<file path="config.mk">
export PLATFORM = asap7
export DESIGN_NAME = move_history_stack
export DESIGN_NICKNAME = d
export VERILOG_FILES = /design/src/rtl/move_history_stack_pkg.sv /design/src/rtl/move_history_stack_sq_onehot_codec.sv /design/src/rtl/move_history_stack.sv
export SDC_FILE = /design/constraint.sdc
export NUM_CORES = 2
export LEC_CHECK = 0
export ABC_AREA = 1
export ABC_CLOCK_PERIOD_IN_PS = 533
export BUFFER_PORTS_ARGS = -buffer_cell BUFx4_ASAP7_75t_R
export CAP_MARGIN = 20
export CORE_MARGIN = 1.2
export CORE_UTILIZATION = 35
export CORNER = BC
export DETAILED_ROUTE_END_ITERATION = 6
export GPL_ROUTABILITY_DRIVEN = 0
export PLACE_DENSITY = 0.52
export SETUP_SLACK_MARGIN = 50.0
export SYNTH_ARGS = -nofsm -noshare
export SYNTH_HDL_FRONTEND = slang
export SYNTH_HIERARCHICAL = 1
export SYNTH_MINIMUM_KEEP_SIZE = 0
export SYNTH_SLANG_ARGS = --single-unit
</file>
<file path="constraint.sdc">
# times in ps, capacitances in fF
create_clock -name clk -period 533 [get_ports clk]
set_input_delay 79.95 -clock clk [delete_from_list [all_inputs] [get_ports clk]]
set_output_delay 79.95 -clock clk [all_outputs]
set_load 5 [all_outputs]
</file>
<file path="src/rtl/move_history_stack_pkg.sv">
// Shared definitions for the move history stack: record layout, piece,
// castling and en-passant codes, and the control FSM state encoding.
// Imported by move_history_stack and sq_onehot_codec.
package move_history_stack_pkg;

  // Record geometry
  localparam int RECORD_W = 32;
  localparam int SQ_W     = 6;
  localparam int PIECE_W  = 6;
  localparam int CAST_W   = 2;
  localparam int EP_W     = 5;

  // Bit offsets of each field inside a 32-bit record (LSB first)
  localparam int OFF_FROM     = 0;
  localparam int OFF_TO       = 6;
  localparam int OFF_MOVING   = 12;
  localparam int OFF_CAPTURED = 18;
  localparam int OFF_CASTLING = 24;
  localparam int OFF_EP       = 26;
  localparam int OFF_COLOR    = 31;

  // One-hot piece codes, pawn in bit0 up to king in bit5
  localparam logic [PIECE_W-1:0] PIECE_NONE   = 6'b000000;
  localparam logic [PIECE_W-1:0] PIECE_PAWN   = 6'b000001;
  localparam logic [PIECE_W-1:0] PIECE_ROOK   = 6'b000010;
  localparam logic [PIECE_W-1:0] PIECE_KNIGHT = 6'b000100;
  localparam logic [PIECE_W-1:0] PIECE_BISHOP = 6'b001000;
  localparam logic [PIECE_W-1:0] PIECE_QUEEN  = 6'b010000;
  localparam logic [PIECE_W-1:0] PIECE_KING   = 6'b100000;

  // Castling codes
  localparam logic [CAST_W-1:0] CASTLE_NONE  = 2'b00;
  localparam logic [CAST_W-1:0] CASTLE_QUEEN = 2'b01;
  localparam logic [CAST_W-1:0] CASTLE_KING  = 2'b10;

  // En-passant codes
  localparam logic [EP_W-1:0] EP_NONE = 5'b00001;
  localparam logic [EP_W-1:0] EP_UL   = 5'b00010;
  localparam logic [EP_W-1:0] EP_UR   = 5'b00100;
  localparam logic [EP_W-1:0] EP_DL   = 5'b01000;
  localparam logic [EP_W-1:0] EP_DR   = 5'b10000;

  // Packed record; field order from MSB matches the OFF_* offsets above
  typedef struct packed {
    logic               color;
    logic [EP_W-1:0]    enpassant;
    logic [CAST_W-1:0]  castling;
    logic [PIECE_W-1:0] captured;
    logic [PIECE_W-1:0] moving;
    logic [SQ_W-1:0]    to_sq;
    logic [SQ_W-1:0]    from_sq;
  } record_t;

  typedef enum logic [1:0] {
    ST_IDLE   = 2'd0,
    ST_POP_RD = 2'd1,
    ST_ISSUE  = 2'd2
  } state_e;

  // True when exactly one bit of a piece code is set
  function automatic logic is_onehot6(input logic [PIECE_W-1:0] v);
    return (v != '0) && ((v & (v - 6'd1)) == '0);
  endfunction

endpackage

</file>
<file path="src/rtl/move_history_stack_sq_onehot_codec.sv">
// Square codec: 64-bit one-hot -> 6-bit index with validity flag, and
// 6-bit index -> 64-bit one-hot. Purely combinational, no backpressure.
// Ports: onehot_i/idx_o/is_onehot_o (encoder), idx_i/onehot_o (decoder).
module sq_onehot_codec
  import move_history_stack_pkg::*;
(
  input  logic [63:0]     onehot_i,
  output logic [SQ_W-1:0] idx_o,
  output logic            is_onehot_o,
  input  logic [SQ_W-1:0] idx_i,
  output logic [63:0]     onehot_o
);

  // OR of the indices of all set bits; equals the index when one-hot.
  // Garbage for malformed inputs, which is_onehot_o flags.
  always_comb begin
    idx_o = '0;
    for (int i = 0; i < 64; i++) begin
      if (onehot_i[i]) idx_o = idx_o | SQ_W'(i);
    end
  end

  // Non-zero with no second bit: clearing the lowest set bit leaves zero
  assign is_onehot_o = (onehot_i != '0) && ((onehot_i & (onehot_i - 64'd1)) == '0);

  assign onehot_o = 64'd1 << idx_i;

endmodule

</file>
<file path="src/rtl/move_history_stack.sv">
// LIFO of committed chess moves; an undo pops the newest record and replays
// it to the board updater with undo=1. Latency: undo accepted at edge N ->
// out_valid from edge N+2, held until upd_ack. Backpressure: push_ready low
// while full, while undo_req is high, and whenever a pop is in flight.
// Ports: push_* (move in, valid/ready), undo_req, upd_ack, record outputs
// (initialPosition..color_type, undo, out_valid), count/empty/full, err_sticky.
module move_history_stack
  import move_history_stack_pkg::*;
#(
  parameter int DEPTH = 64,
  parameter int AW    = 6
) (
  input  logic          clk,
  input  logic          clear_n,
  input  logic          push_valid,
  output logic          push_ready,
  input  logic [63:0]   push_initialPosition,
  input  logic [63:0]   push_movedPosition,
  input  logic [5:0]    push_movingPiece,
  input  logic [5:0]    push_capturedPiece,
  input  logic [1:0]    push_castling,
  input  logic [4:0]    push_enpassant,
  input  logic          push_color,
  input  logic          undo_req,
  input  logic          upd_ack,
  output logic [63:0]   initialPosition,
  output logic [63:0]   movedPosition,
  output logic [5:0]    movingPiece,
  output logic [5:0]    capturedPiece,
  output logic [1:0]    castling,
  output logic [4:0]    enpassant,
  output logic          color_type,
  output logic          undo,
  output logic          out_valid,
  output logic [AW:0]   count,
  output logic          empty,
  output logic          full,
  output logic          err_sticky
);

  localparam logic [AW:0] DEPTH_C = (AW+1)'(DEPTH);

  state_e        state_q;
  logic [AW:0]   count_q, count_d;
  logic          err_q, err_d;
  logic          out_valid_q;
  logic          undo_q;
  logic [AW-1:0] rd_addr_q;
  record_t       rd_rec_q;
  record_t       push_rec;
  record_t       mem_q [DEPTH];

  logic [63:0]   init_pos_q, moved_pos_q;
  logic [5:0]    moving_q, captured_q;
  logic [1:0]    castling_q;
  logic [4:0]    ep_q;
  logic          color_q;

  // Codec outputs for the from- and to-square
  logic [SQ_W-1:0] from_idx, to_idx;
  logic            from_ok, to_ok;
  logic [63:0]     from_dec, to_dec;

  logic is_idle, empty_w, full_w, wellformed;
  logic push_fire, push_ok, undo_fire;

  sq_onehot_codec u_from_codec (
    .onehot_i    (push_initialPosition),
    .idx_o       (from_idx),
    .is_onehot_o (from_ok),
    .idx_i       (rd_rec_q.from_sq),
    .onehot_o    (from_dec)
  );

  sq_onehot_codec u_to_codec (
    .onehot_i    (push_movedPosition),
    .idx_o       (to_idx),
    .is_onehot_o (to_ok),
    .idx_i       (rd_rec_q.to_sq),
    .onehot_o    (to_dec)
  );

  assign is_idle    = (state_q == ST_IDLE);
  assign empty_w    = (count_q == '0);
  assign full_w     = (count_q == DEPTH_C);
  assign wellformed = from_ok && to_ok && is_onehot6(push_movingPiece);

  // Undo has priority over a simultaneous push
  assign push_ready = is_idle && !full_w && !undo_req;
  assign push_fire  = push_valid && push_ready;
  assign push_ok    = push_fire && wellformed;
  assign undo_fire  = is_idle && undo_req && !empty_w;

  always_comb begin
    push_rec           = '0;
    push_rec.from_sq   = from_idx;
    push_rec.to_sq     = to_idx;
    push_rec.moving    = push_movingPiece;
    push_rec.captured  = push_capturedPiece;
    push_rec.castling  = push_castling;
    push_rec.enpassant = push_enpassant;
    push_rec.color     = push_color;
  end

  always_comb begin
    count_d = count_q;
    if (push_ok)        count_d = count_q + (AW+1)'(1);
    else if (undo_fire) count_d = count_q - (AW+1)'(1);
  end

  // Errors: underflow, a malformed push, or a push offered while full.
  // A push that loses to a same-cycle undo is not an error.
  always_comb begin
    err_d = err_q;
    if (is_idle) begin
      if (undo_req && empty_w)                                  err_d = 1'b1;
      if (!undo_req && push_valid && (full_w || !wellformed))   err_d = 1'b1;
    end
  end

  // Storage: one write port, one registered read port. The read runs every
  // cycle; the pop address is stable from POP_RD onward, so rd_rec_q holds
  // the popped record by the first ISSUE cycle.
  always_ff @(posedge clk) begin
    if (push_ok) mem_q[count_q[AW-1:0]] <= push_rec;
    rd_rec_q <= mem_q[rd_addr_q];
  end

  always_ff @(posedge clk) begin
    if (!clear_n) begin
      state_q     <= ST_IDLE;
      count_q     <= '0;
      err_q       <= 1'b0;
      out_valid_q <= 1'b0;
      undo_q      <= 1'b0;
      rd_addr_q   <= '0;
      init_pos_q  <= '0;
      moved_pos_q <= '0;
      moving_q    <= '0;
      captured_q  <= '0;
      castling_q  <= '0;
      ep_q        <= '0;
      color_q     <= 1'b0;
    end else begin
      count_q <= count_d;
      err_q   <= err_d;
      case (state_q)
        ST_IDLE: begin
          if (undo_fire) begin
            // Newest record sits at count-1; AW-bit wrap covers count==DEPTH
            rd_addr_q <= count_q[AW-1:0] - AW'(1);
            state_q   <= ST_POP_RD;
          end
        end
        ST_POP_RD: begin
          state_q <= ST_ISSUE;
        end
        ST_ISSUE: begin
          if (!out_valid_q) begin
            // First ISSUE cycle: latch the decoded record
            init_pos_q  <= from_dec;
            moved_pos_q <= to_dec;
            moving_q    <= rd_rec_q.moving;
            captured_q  <= rd_rec_q.captured;
            castling_q  <= rd_rec_q.castling;
            ep_q        <= rd_rec_q.enpassant;
            color_q     <= rd_rec_q.color;
            out_valid_q <= 1'b1;
            undo_q      <= 1'b1;
          end else if (upd_ack) begin
            out_valid_q <= 1'b0;
            undo_q      <= 1'b0;
            state_q     <= ST_IDLE;
          end
        end
        default: state_q <= ST_IDLE;
      endcase
    end
  end

  assign initialPosition = init_pos_q;
  assign movedPosition   = moved_pos_q;
  assign movingPiece     = moving_q;
  assign capturedPiece   = captured_q;
  assign castling        = castling_q;
  assign enpassant       = ep_q;
  assign color_type      = color_q;
  assign undo            = undo_q;
  assign out_valid       = out_valid_q;
  assign count           = count_q;
  assign empty           = empty_w;
  assign full            = full_w;
  assign err_sticky      = err_q;

endmodule

</file>
<file path="asap7_excerpts/config.mk">
# Excerpt of asap7/config.mk
# The design's config.mk overrides what is set with ?=.
export DONT_USE_CELLS          = *x1p*_ASAP7* *xp*_ASAP7*
export DONT_USE_CELLS          += SDF* ICG*
export IO_PLACER_H             ?= M4
export IO_PLACER_V             ?= M5
export PLACE_DENSITY ?= 0.60
export MIN_ROUTING_LAYER       ?= M2
export MIN_CLK_ROUTING_LAYER   ?= M4
export MAX_ROUTING_LAYER       ?= M7
</file>
<file path="asap7_excerpts/tech.lef">
# Excerpt of asap7/lef/asap7_tech_1x_201209.lef
LAYER M1
  TYPE ROUTING ;
  DIRECTION VERTICAL ;
  PITCH 0.036 ;
  WIDTH 0.018 ;
END M1
LAYER M2
  TYPE ROUTING ;
  DIRECTION HORIZONTAL ;
  WIDTH 0.018 ;
  PITCH 0.045 0.036 ;
END M2
LAYER M3
  TYPE ROUTING ;
  DIRECTION VERTICAL ;
  PITCH 0.036 ;
  WIDTH 0.018 ;
END M3
LAYER M4
  TYPE ROUTING ;
  DIRECTION HORIZONTAL ;
  PITCH 0.048 ;
  WIDTH 0.024 ;
END M4
LAYER M5
  TYPE ROUTING ;
  DIRECTION VERTICAL ;
  PITCH 0.048 ;
  WIDTH 0.024 ;
END M5
LAYER M6
  TYPE ROUTING ;
  DIRECTION HORIZONTAL ;
  PITCH 0.064 ;
  WIDTH 0.032 ;
END M6
LAYER M7
  TYPE ROUTING ;
  DIRECTION VERTICAL ;
  PITCH 0.064 ;
  WIDTH 0.032 ;
  TYPE ROUTING ;
  DIRECTION VERTICAL ;
END M7
# Excerpt of asap7/lef/asap7sc7p5t_28_R_1x_220121a.lef
SITE asap7sc7p5t
  CLASS CORE ;
  SIZE 0.054 BY 0.270 ;
END asap7sc7p5t
</file>
<file path="asap7_excerpts/setRC.tcl">
# Excerpt of asap7/setRC.tcl
# Resistance in kohm and capacitance in fF, per um of wire. Final timing uses extracted values instead.
set_layer_rc -layer M2 -resistance 4.62311E-02 -capacitance 1.84542E-01
set_layer_rc -layer M3 -resistance 3.63251E-02 -capacitance 1.53955E-01
set_layer_rc -layer M4 -resistance 2.03083E-02 -capacitance 1.89434E-01
set_layer_rc -layer M5 -resistance 1.93005E-02 -capacitance 1.71593E-01
set_layer_rc -layer M6 -resistance 1.18619E-02 -capacitance 1.76146E-01
set_layer_rc -layer M7 -resistance 1.25311E-02 -capacitance 1.47030E-01
set_wire_rc -signal -resistance 3.23151E-02 -capacitance 1.73323E-01
set_wire_rc -clock -resistance 5.13971E-02 -capacitance 1.44549E-01
</file>
<file path="asap7_excerpts/cells.lib">
/* An excerpt, not the whole library; the values are those that the flow read. It holds, for a
   selection of cell families, the type with the most total area after synthesis. It also covers
   part of the worst setup path after layout. Delay tables are given for some arcs of that path. The
   other tables are samples, cut to their first index points. All files have the units and
   conditions of the first. Other cells, attributes and tables are omitted. */
/* asap7/lib/NLDM/asap7sc7p5t_AO_RVT_FF_nldm_211120.lib.gz */
library (asap7sc7p5t_AO_RVT_FF_nldm_211120) {
  delay_model : table_lookup;
  capacitive_load_unit (1,ff);
  leakage_power_unit : "1pW";
  time_unit : "1ps";
  voltage_unit : "1V";
  nom_temperature : 0;
  nom_voltage : 0.77;
  operating_conditions (PVT_0P77V_0C) {
    process : 1;
    temperature : 0;
    voltage : 0.77;
  }
  cell (AO21x1_ASAP7_75t_R) {
    area : 0.08748;
    leakage_power () {
      value : 82.0151;
    }
    pin (Y) {
      direction : output;
      function : "(A1 * A2) + (B)";
    }
    pin (A1) {
      direction : input;
      capacitance : 0.620008;
      rise_capacitance : 0.620008;
      fall_capacitance : 0.611597;
    }
    pin (A2) {
      direction : input;
      capacitance : 0.634173;
      rise_capacitance : 0.634173;
      fall_capacitance : 0.634001;
    }
    pin (B) {
      direction : input;
      capacitance : 0.634463;
      rise_capacitance : 0.626818;
      fall_capacitance : 0.634463;
    }
  }
}
/* asap7/lib/NLDM/asap7sc7p5t_OA_RVT_FF_nldm_211120.lib.gz */
library (asap7sc7p5t_OA_RVT_FF_nldm_211120) {
  cell (OA21x2_ASAP7_75t_R) {
    area : 0.10206;
    leakage_power () {
      value : 118.393;
    }
    pin (Y) {
      direction : output;
      function : "(A1 * B) + (A2 * B)";
    }
    pin (A1) {
      direction : input;
      capacitance : 0.618357;
      rise_capacitance : 0.61012;
      fall_capacitance : 0.618357;
    }
    pin (A2) {
      direction : input;
      capacitance : 0.64849;
      rise_capacitance : 0.64849;
      fall_capacitance : 0.648421;
    }
    pin (B) {
      direction : input;
      capacitance : 0.636321;
      rise_capacitance : 0.636321;
      fall_capacitance : 0.629252;
    }
  }
}
/* asap7/lib/NLDM/asap7sc7p5t_SIMPLE_RVT_FF_nldm_211120.lib.gz */
library (asap7sc7p5t_SIMPLE_RVT_FF_nldm_250407) {
  lu_table_template (delay_template_7x7) {
    variable_1 : input_net_transition;
    variable_2 : total_output_net_capacitance;
  }
  cell (AND3x1_ASAP7_75t_R) {
    area : 0.08748;
    pin (Y) {
      direction : output;
      function : "(A * B * C)";
      timing () {
        related_pin : "A";
        timing_sense : positive_unate;
        timing_type : combinational;
        cell_fall (delay_template_7x7) {
          index_1 ("5, 10, 20, 40, 80, 160, 320");
          index_2 ("0.72, 1.44, 2.88, 5.76, 11.52, 23.04, 46.08");
          values ( \
            "10.2643, 12.181, 15.6693, 22.3972, 35.7342, 62.3396, 115.561", \
            "11.8677, 13.7837, 17.2888, 24.019, 37.3569, 63.9926, 117.178", \
            "14.2767, 16.2625, 19.8274, 26.5819, 39.934, 66.5519, 119.776", \
            "17.5378, 19.602, 23.245, 30.0465, 43.4388, 70.0801, 123.268", \
            "21.8646, 24.0818, 27.8221, 34.6348, 48.0665, 74.7831, 128.002", \
            "27.556, 30.0225, 34.002, 40.9646, 54.3476, 81.0568, 134.278", \
            "34.7785, 37.6748, 42.1804, 49.4959, 62.9972, 89.7097, 142.949" \
          );
        }
      }
    }
    pin (A) {
      direction : input;
      capacitance : 0.653322;
      rise_capacitance : 0.652422;
      fall_capacitance : 0.653322;
    }
    pin (B) {
      direction : input;
      capacitance : 0.612447;
      rise_capacitance : 0.612447;
      fall_capacitance : 0.601276;
    }
    pin (C) {
      direction : input;
      capacitance : 0.645417;
      rise_capacitance : 0.645417;
      fall_capacitance : 0.633478;
    }
  }
  cell (NAND3x1_ASAP7_75t_R) {
    area : 0.16038;
    pin (Y) {
      direction : output;
      function : "(!A) + (!B) + (!C)";
      timing () {
        related_pin : "A";
        timing_sense : negative_unate;
        timing_type : combinational;
        cell_rise (delay_template_7x7) {
          index_1 ("5, 10, 20, 40, 80, 160, 320");
          index_2 ("0.72, 1.44, 2.88, 5.76, 11.52, 23.04, 46.08");
          values ( \
            "7.12961, 9.28674, 13.3664, 21.1675, 36.4305, 66.7343, 127.234", \
            "8.72899, 10.8343, 14.9172, 22.7867, 38.1283, 68.4893, 129.019", \
            "11.1919, 13.8669, 18.2093, 26.0992, 41.4956, 71.9561, 132.534", \
            "14.7761, 18.2424, 23.8799, 32.908, 48.3704, 78.898, 139.546", \
            "20.2389, 24.7138, 32.1917, 43.9108, 62.196, 92.8937, 153.411", \
            "28.9161, 34.7815, 44.5006, 59.8166, 83.8355, 120.64, 181.924", \
            "43.3181, 50.9037, 63.4919, 83.7438, 115.192, 163.625, 237.752" \
          );
        }
      }
    }
    pin (A) {
      direction : input;
      capacitance : 1.42068;
      rise_capacitance : 1.41627;
      fall_capacitance : 1.42068;
    }
    pin (B) {
      direction : input;
      capacitance : 1.38196;
      rise_capacitance : 1.38196;
      fall_capacitance : 1.33708;
    }
    pin (C) {
      direction : input;
      capacitance : 1.33341;
      rise_capacitance : 1.33341;
      fall_capacitance : 1.28371;
    }
  }
}
/* asap7/lib/NLDM/asap7sc7p5t_SEQ_RVT_FF_nldm_220123.lib */
library (asap7sc7p5t_SEQ_RVT_FF_nldm_220123) {
  power_lut_template (passive_power_template_7x1) {
    variable_1 : input_transition_time;
  }
  cell (DFFHQNx1_ASAP7_75t_R) {
    area : 0.2916;
    leakage_power () {
      value : 150.698;
    }
    pin (QN) {
      direction : output;
      function : "IQN";
    }
    pin (CLK) {
      direction : input;
      capacitance : 0.52201;
      rise_capacitance : 0.517449;
      fall_capacitance : 0.52201;
      internal_power () {
        when : "(!D * !QN)";
        fall_power (passive_power_template_7x1) {
          index_1 ("5, 10, 20");
          values ( \
            "0.729938, 0.724046, 0.718802" \
          );
        }
      }
    }
    pin (D) {
      direction : input;
      capacitance : 0.62135;
      rise_capacitance : 0.62135;
      fall_capacitance : 0.619256;
    }
    ff (IQN,IQNN) {
      clocked_on : "CLK";
      next_state : "!D";
    }
  }
}
</file>
Cells and area after synthesis, for the excerpt's cell types
instances and area
  cell                           count  total area (µm²)
  DFFHQNx1                       2246   654.934
  AO21x1                         2789   243.982
  OA21x2                         1518   154.927
  AND3x1                         115    10.060
  NAND3x1                        17     2.726
  types not in the excerpt (39)  5891   526.119
  total                          12576  1592.748

Worst setup path after layout, arc by arc
With extracted wires. A load is pins plus wire; the timer also models wire resistance, so a delay can differ from the table's value at that load.

start of the path
  kind = input port to flip-flop
  input arrival = 80.0 ps

arcs
  cell     pins     edges         input wire delay (ps)  input slew (ps)  load capacitance (fF)  cell delay (ps)  arrival at the output (ps)
  BUFx4    A to Y   rise to rise  0.1                    0.2              1.86                   15.5             95.5
  NOR2x1   A to Y   rise to fall  0.1                    8.2              3.01                   13.4             109.0
  NAND2x1  A to Y   fall to rise  0.2                    19.6             4.31                   22.0             131.3
  NOR2x1   A to Y   rise to fall  0.9                    32.9             3.33                   21.2             153.5
  NAND2x1  A to Y   fall to rise  0.2                    25.8             1.78                   17.1             170.8
  BUFx3    A to Y   rise to rise  0.2                    19.4             4.03                   18.4             189.3
  NOR2x1   B to Y   rise to fall  0.3                    11.9             2.93                   13.1             202.7
  NAND3x1  B to Y   fall to rise  0.3                    19.6             2.60                   19.2             222.3
  OAI21x1  A2 to Y  rise to fall  0.3                    26.2             1.14                   10.0             232.6
  NAND2x1  B to Y   fall to rise  0.0                    12.2             1.23                   9.9              242.5
  NOR2x1   A to Y   rise to fall  0.1                    13.4             1.07                   10.2             252.8
  NAND2x1  A to Y   fall to rise  0.0                    10.9             1.42                   11.6             264.5
  NOR2x1   A to Y   rise to fall  0.2                    14.1             2.92                   14.6             279.2
  NAND2x1  A to Y   fall to rise  1.5                    20.9             1.74                   15.7             296.4
  BUFx6f   A to Y   rise to rise  0.3                    18.0             6.22                   15.2             311.9
  NOR2x1   A to Y   rise to fall  4.6                    17.6             1.90                   13.5             330.0
  NAND3x1  A to Y   fall to rise  0.2                    15.8             1.32                   12.1             342.4
  NOR2x1   B to Y   rise to fall  0.1                    21.6             3.16                   16.5             359.0
  NAND2x2  B to Y   fall to rise  0.3                    20.8             4.15                   15.0             374.3
  NOR2x1   B to Y   rise to fall  0.2                    30.4             2.31                   15.9             390.4
  AND3x1   A to Y   fall to fall  0.2                    25.9             1.60                   17.6             408.2
  BUFx6f   A to Y   fall to fall  0.2                    11.8             20.44                  16.5             424.8
  NAND2x2  B to Y   fall to rise  10.2                   38.6             8.21                   26.1             461.1
  BUFx24   A to Y   rise to rise  0.4                    48.9             37.73                  28.0             489.5
  OA21x2   A2 to Y  rise to rise  27.3                   88.0             0.71                   27.2             544.0

at the end point
  data arrival time = 544.1 ps
  data required time = 620.7 ps
  slack = 76.7 ps

==> flow_metrics.tcl <==
set metrics [dict create \
    grt_max_degree 116 \
    fin_tns_setup_ps 0 \
    yosysWarningCount 34 \
    skew_ps 21.1 \
    vias_per_cell 8.30 \
    maxSlewViolCount 0 \
    rr_worst_depth 8 \
    final_cells 13600 \
    fin_area_um2 1720 \
    yosysSeqAreaShare_pct 41.1 \
    clk_pin_slew_worst_paths_ps 14 \
    antenna_left 0 \
    post_cts_resized 0 \
    io_pins 314 \
    num-nets-final 12900 \
    critical_path_class "primary input to register" \
    netlist_area_um2 1590 \
    cts_buffers 121 \
    die_h_um 69.9 \
    synth.distinct_cells 44 \
    initialDrtViolationCount 1951 \
    grt_usage_pct 10.5 \
    grt_pass1_wl_um 63500 \
    core_um2 4530 \
    dp_hpwl_um 30000 \
    syn_avg_cell_area_um2 0.127 \
    rows 249 \
    grt_pass1_vias 98700 \
    vias 113000 \
    n_fill_cell 20700 \
    h-tree-depth 3 \
    overflow 0 \
    placedCellCount 13300 \
    critPathLaunchType "primary input" \
    worst_setup_path_end_kind "register" \
    ys.flop_type "DFFHQNx1" \
    synth_cells 12600 \
    setup_viol 0 \
    max_freq_mhz 2190 \
    synthArstFlopShare_pct 0 \
    clk_latency_ps 114 \
    min_from "push_movingPiece[1]" \
    r2r_setup_slack_ps 104 \
    worst_pin_slew_ps 289 \
    crit_path_max_fanout 31 \
    rr_endpoint "rd_rec_q[4]" \
    wire_per_inst_um 3.28 \
    ys_ff_latch 2246 \
    r2r-start "rd_addr_q[3]" \
    required_ps 621 \
    cts_setup_buffers 0 \
    rsz0062_at_grt "false" \
    port_buffers 313 \
    synth_nets 12700 \
    dr.pass1.iters 5 \
    n_antenna_cell 0 \
    finalHoldViolations 0 \
    hold_path.class "primary input to register" \
    final.period_utilization_pct 85.6 \
    dp_slack_ps -14.4 \
    place_area_um2 1650 \
    cts_root_buffer "BUFx16f" \
    die_w_um 69.9 \
    ir_drop_v 0.00559 \
    slew_headroom_pct 9.73 \
    final_common_cell "AO21x1" \
    outcome "complete, no violations" \
    cts_tree "built" \
    holdBufCountCts 36 \
    wirelength_um 44500 \
    start_util_pct 35.2 \
    p_leak_nw 1230 \
    drive_gt1_share_pct 27.5 \
    whs_path_depth 4 \
    clock_sink_count 2246 \
    die-area_um2 4880 \
    clockBufferDepth 4 \
    drc_errors 0 \
    fin_total_pwr_mw 21.6 \
    worstPathArrival_ps 544 \
    final_cell_mix "AO21x1, DFFHQNx1, NAND2x1" \
    drv_cap 0 \
    worstHoldEndpoint "mem_q[59][13]" \
    p_per_area_nw_per_um2 12600 \
    area_growth_pct 8.00 \
    min_period_ps 456 \
    finalWorstSetupSlack_ps 76.7 \
]
-- per-stage QoR --
stage	hold slack (ps)	util [%]
3_5_place_dp	34.4	36.4
3_3_place_gp	33.9	36.4
2_1_floorplan	33.1	-
4_1_cts	1.12	37.9
6_report	27.0	38.0
5_1_grt	12.3	38.0
-- area by class of cell --
class	count	area, µm²	area share (%)
multi-input cells	8702	824	47.9
flip-flops and latches	2246	655	38.1
repair buffers	1188	129	7.50
clock buffers	196	65.9	3.83
well taps	749	21.8	1.27
inverters	471	21.1	1.23
clock inverters	27	2.95	0.171
-- layer usage --
layer | vias up | routed length, µm | track usage, %
M3 | 5412 | 21700 | 21.7
M2 | 64600 | 18900 | 26.1
M7 | - | 0 | 0
M6 | 0 | 0 | 0
M1 | 42300 | - | -
M5 | 0 | 545 | 0.923
M4 | 330 | 3370 | 1.94
-- cells by family after synthesis --
group / Yosys count / share of synthesized area (%)
AOI/OAI and AO/OA: 4999 / 30.6
and+or+nand+nor: 3698 / 21.0
DFF: 2246 / 41.1
buffers and inverters: 1628 / 7.17
xor gates and xnor gates: 4 / 0.0403
adders and majority gates: 1 / 0.0128
-- how the worst max path moves through the flow --
stage                                         from             to  slack (ps)  cells past startpoint
after floorplan            push_initialPosition[5]    mem_q[9][3]          55                     25
after global placement     push_initialPosition[1]  mem_q[28][29]         -24                     27
after detailed placement  push_initialPosition[17]  mem_q[28][12]         -14                     26
after CTS                                 count[2]          empty         109                      5
after global routing      push_initialPosition[17]   mem_q[5][15]          72                     25
final                     push_initialPosition[17]   mem_q[5][15]          77                     25
-- cells in the mapped netlist (115+ instances only) --
cell,count,share of area [%]
AO21x1,2789,15
DFFHQNx1,2246,41
NAND2x1,1531,8.4
OA21x2,1518,9.7
NOR2x1,1367,7.5
BUFx2,1008,4.6
INVx1,452,1.2
AND2x2,407,2.2
OAI21x1,296,2.2
OAI22x1,165,1.5
AOI21x1,157,1.1
AND3x1,115,0.63
-- flip-flops by register name, summed over array words and instances, names as in the netlist, 5 cells and up --
| name | count |
|---|---|
| rd_addr_q | 6 |
| rd_rec_q | 32 |
| enpassant | 5 |
| count | 7 |
| movedPosition | 64 |
| initialPosition | 64 |
| mem_q | 2048 |
| capturedPiece | 6 |
| movingPiece | 6 |
-- critical path, cell delays in order --
cell and delay [ps]:
BUFx4 16, NOR2x1 13, NAND2x1 22, NOR2x1 21
NAND2x1 17, BUFx3 18, NOR2x1 13, NAND3x1 19
OAI21x1 10, NAND2x1 10, NOR2x1 10, NAND2x1 12
NOR2x1 15, NAND2x1 16, BUFx6f 15, NOR2x1 14
NAND3x1 12, NOR2x1 17, NAND2x2 15, NOR2x1 16
AND3x1 18, BUFx6f 17, NAND2x2 26, BUFx24 28
OA21x2 27
-- power breakdown --
| part | internal (mW) | leakage (nW) | switching, mW |
|---|---|---|---|
| Clock | 3.71 | 69.0 | 2.40 |
| Sequential | 6.65 | 290 | 0.193 |
| Combinational | 3.74 | 871 | 4.94 |
| Total | 14.1 | 1230 | 7.53 |
Note: power is estimated with default switching activity, not from simulation.
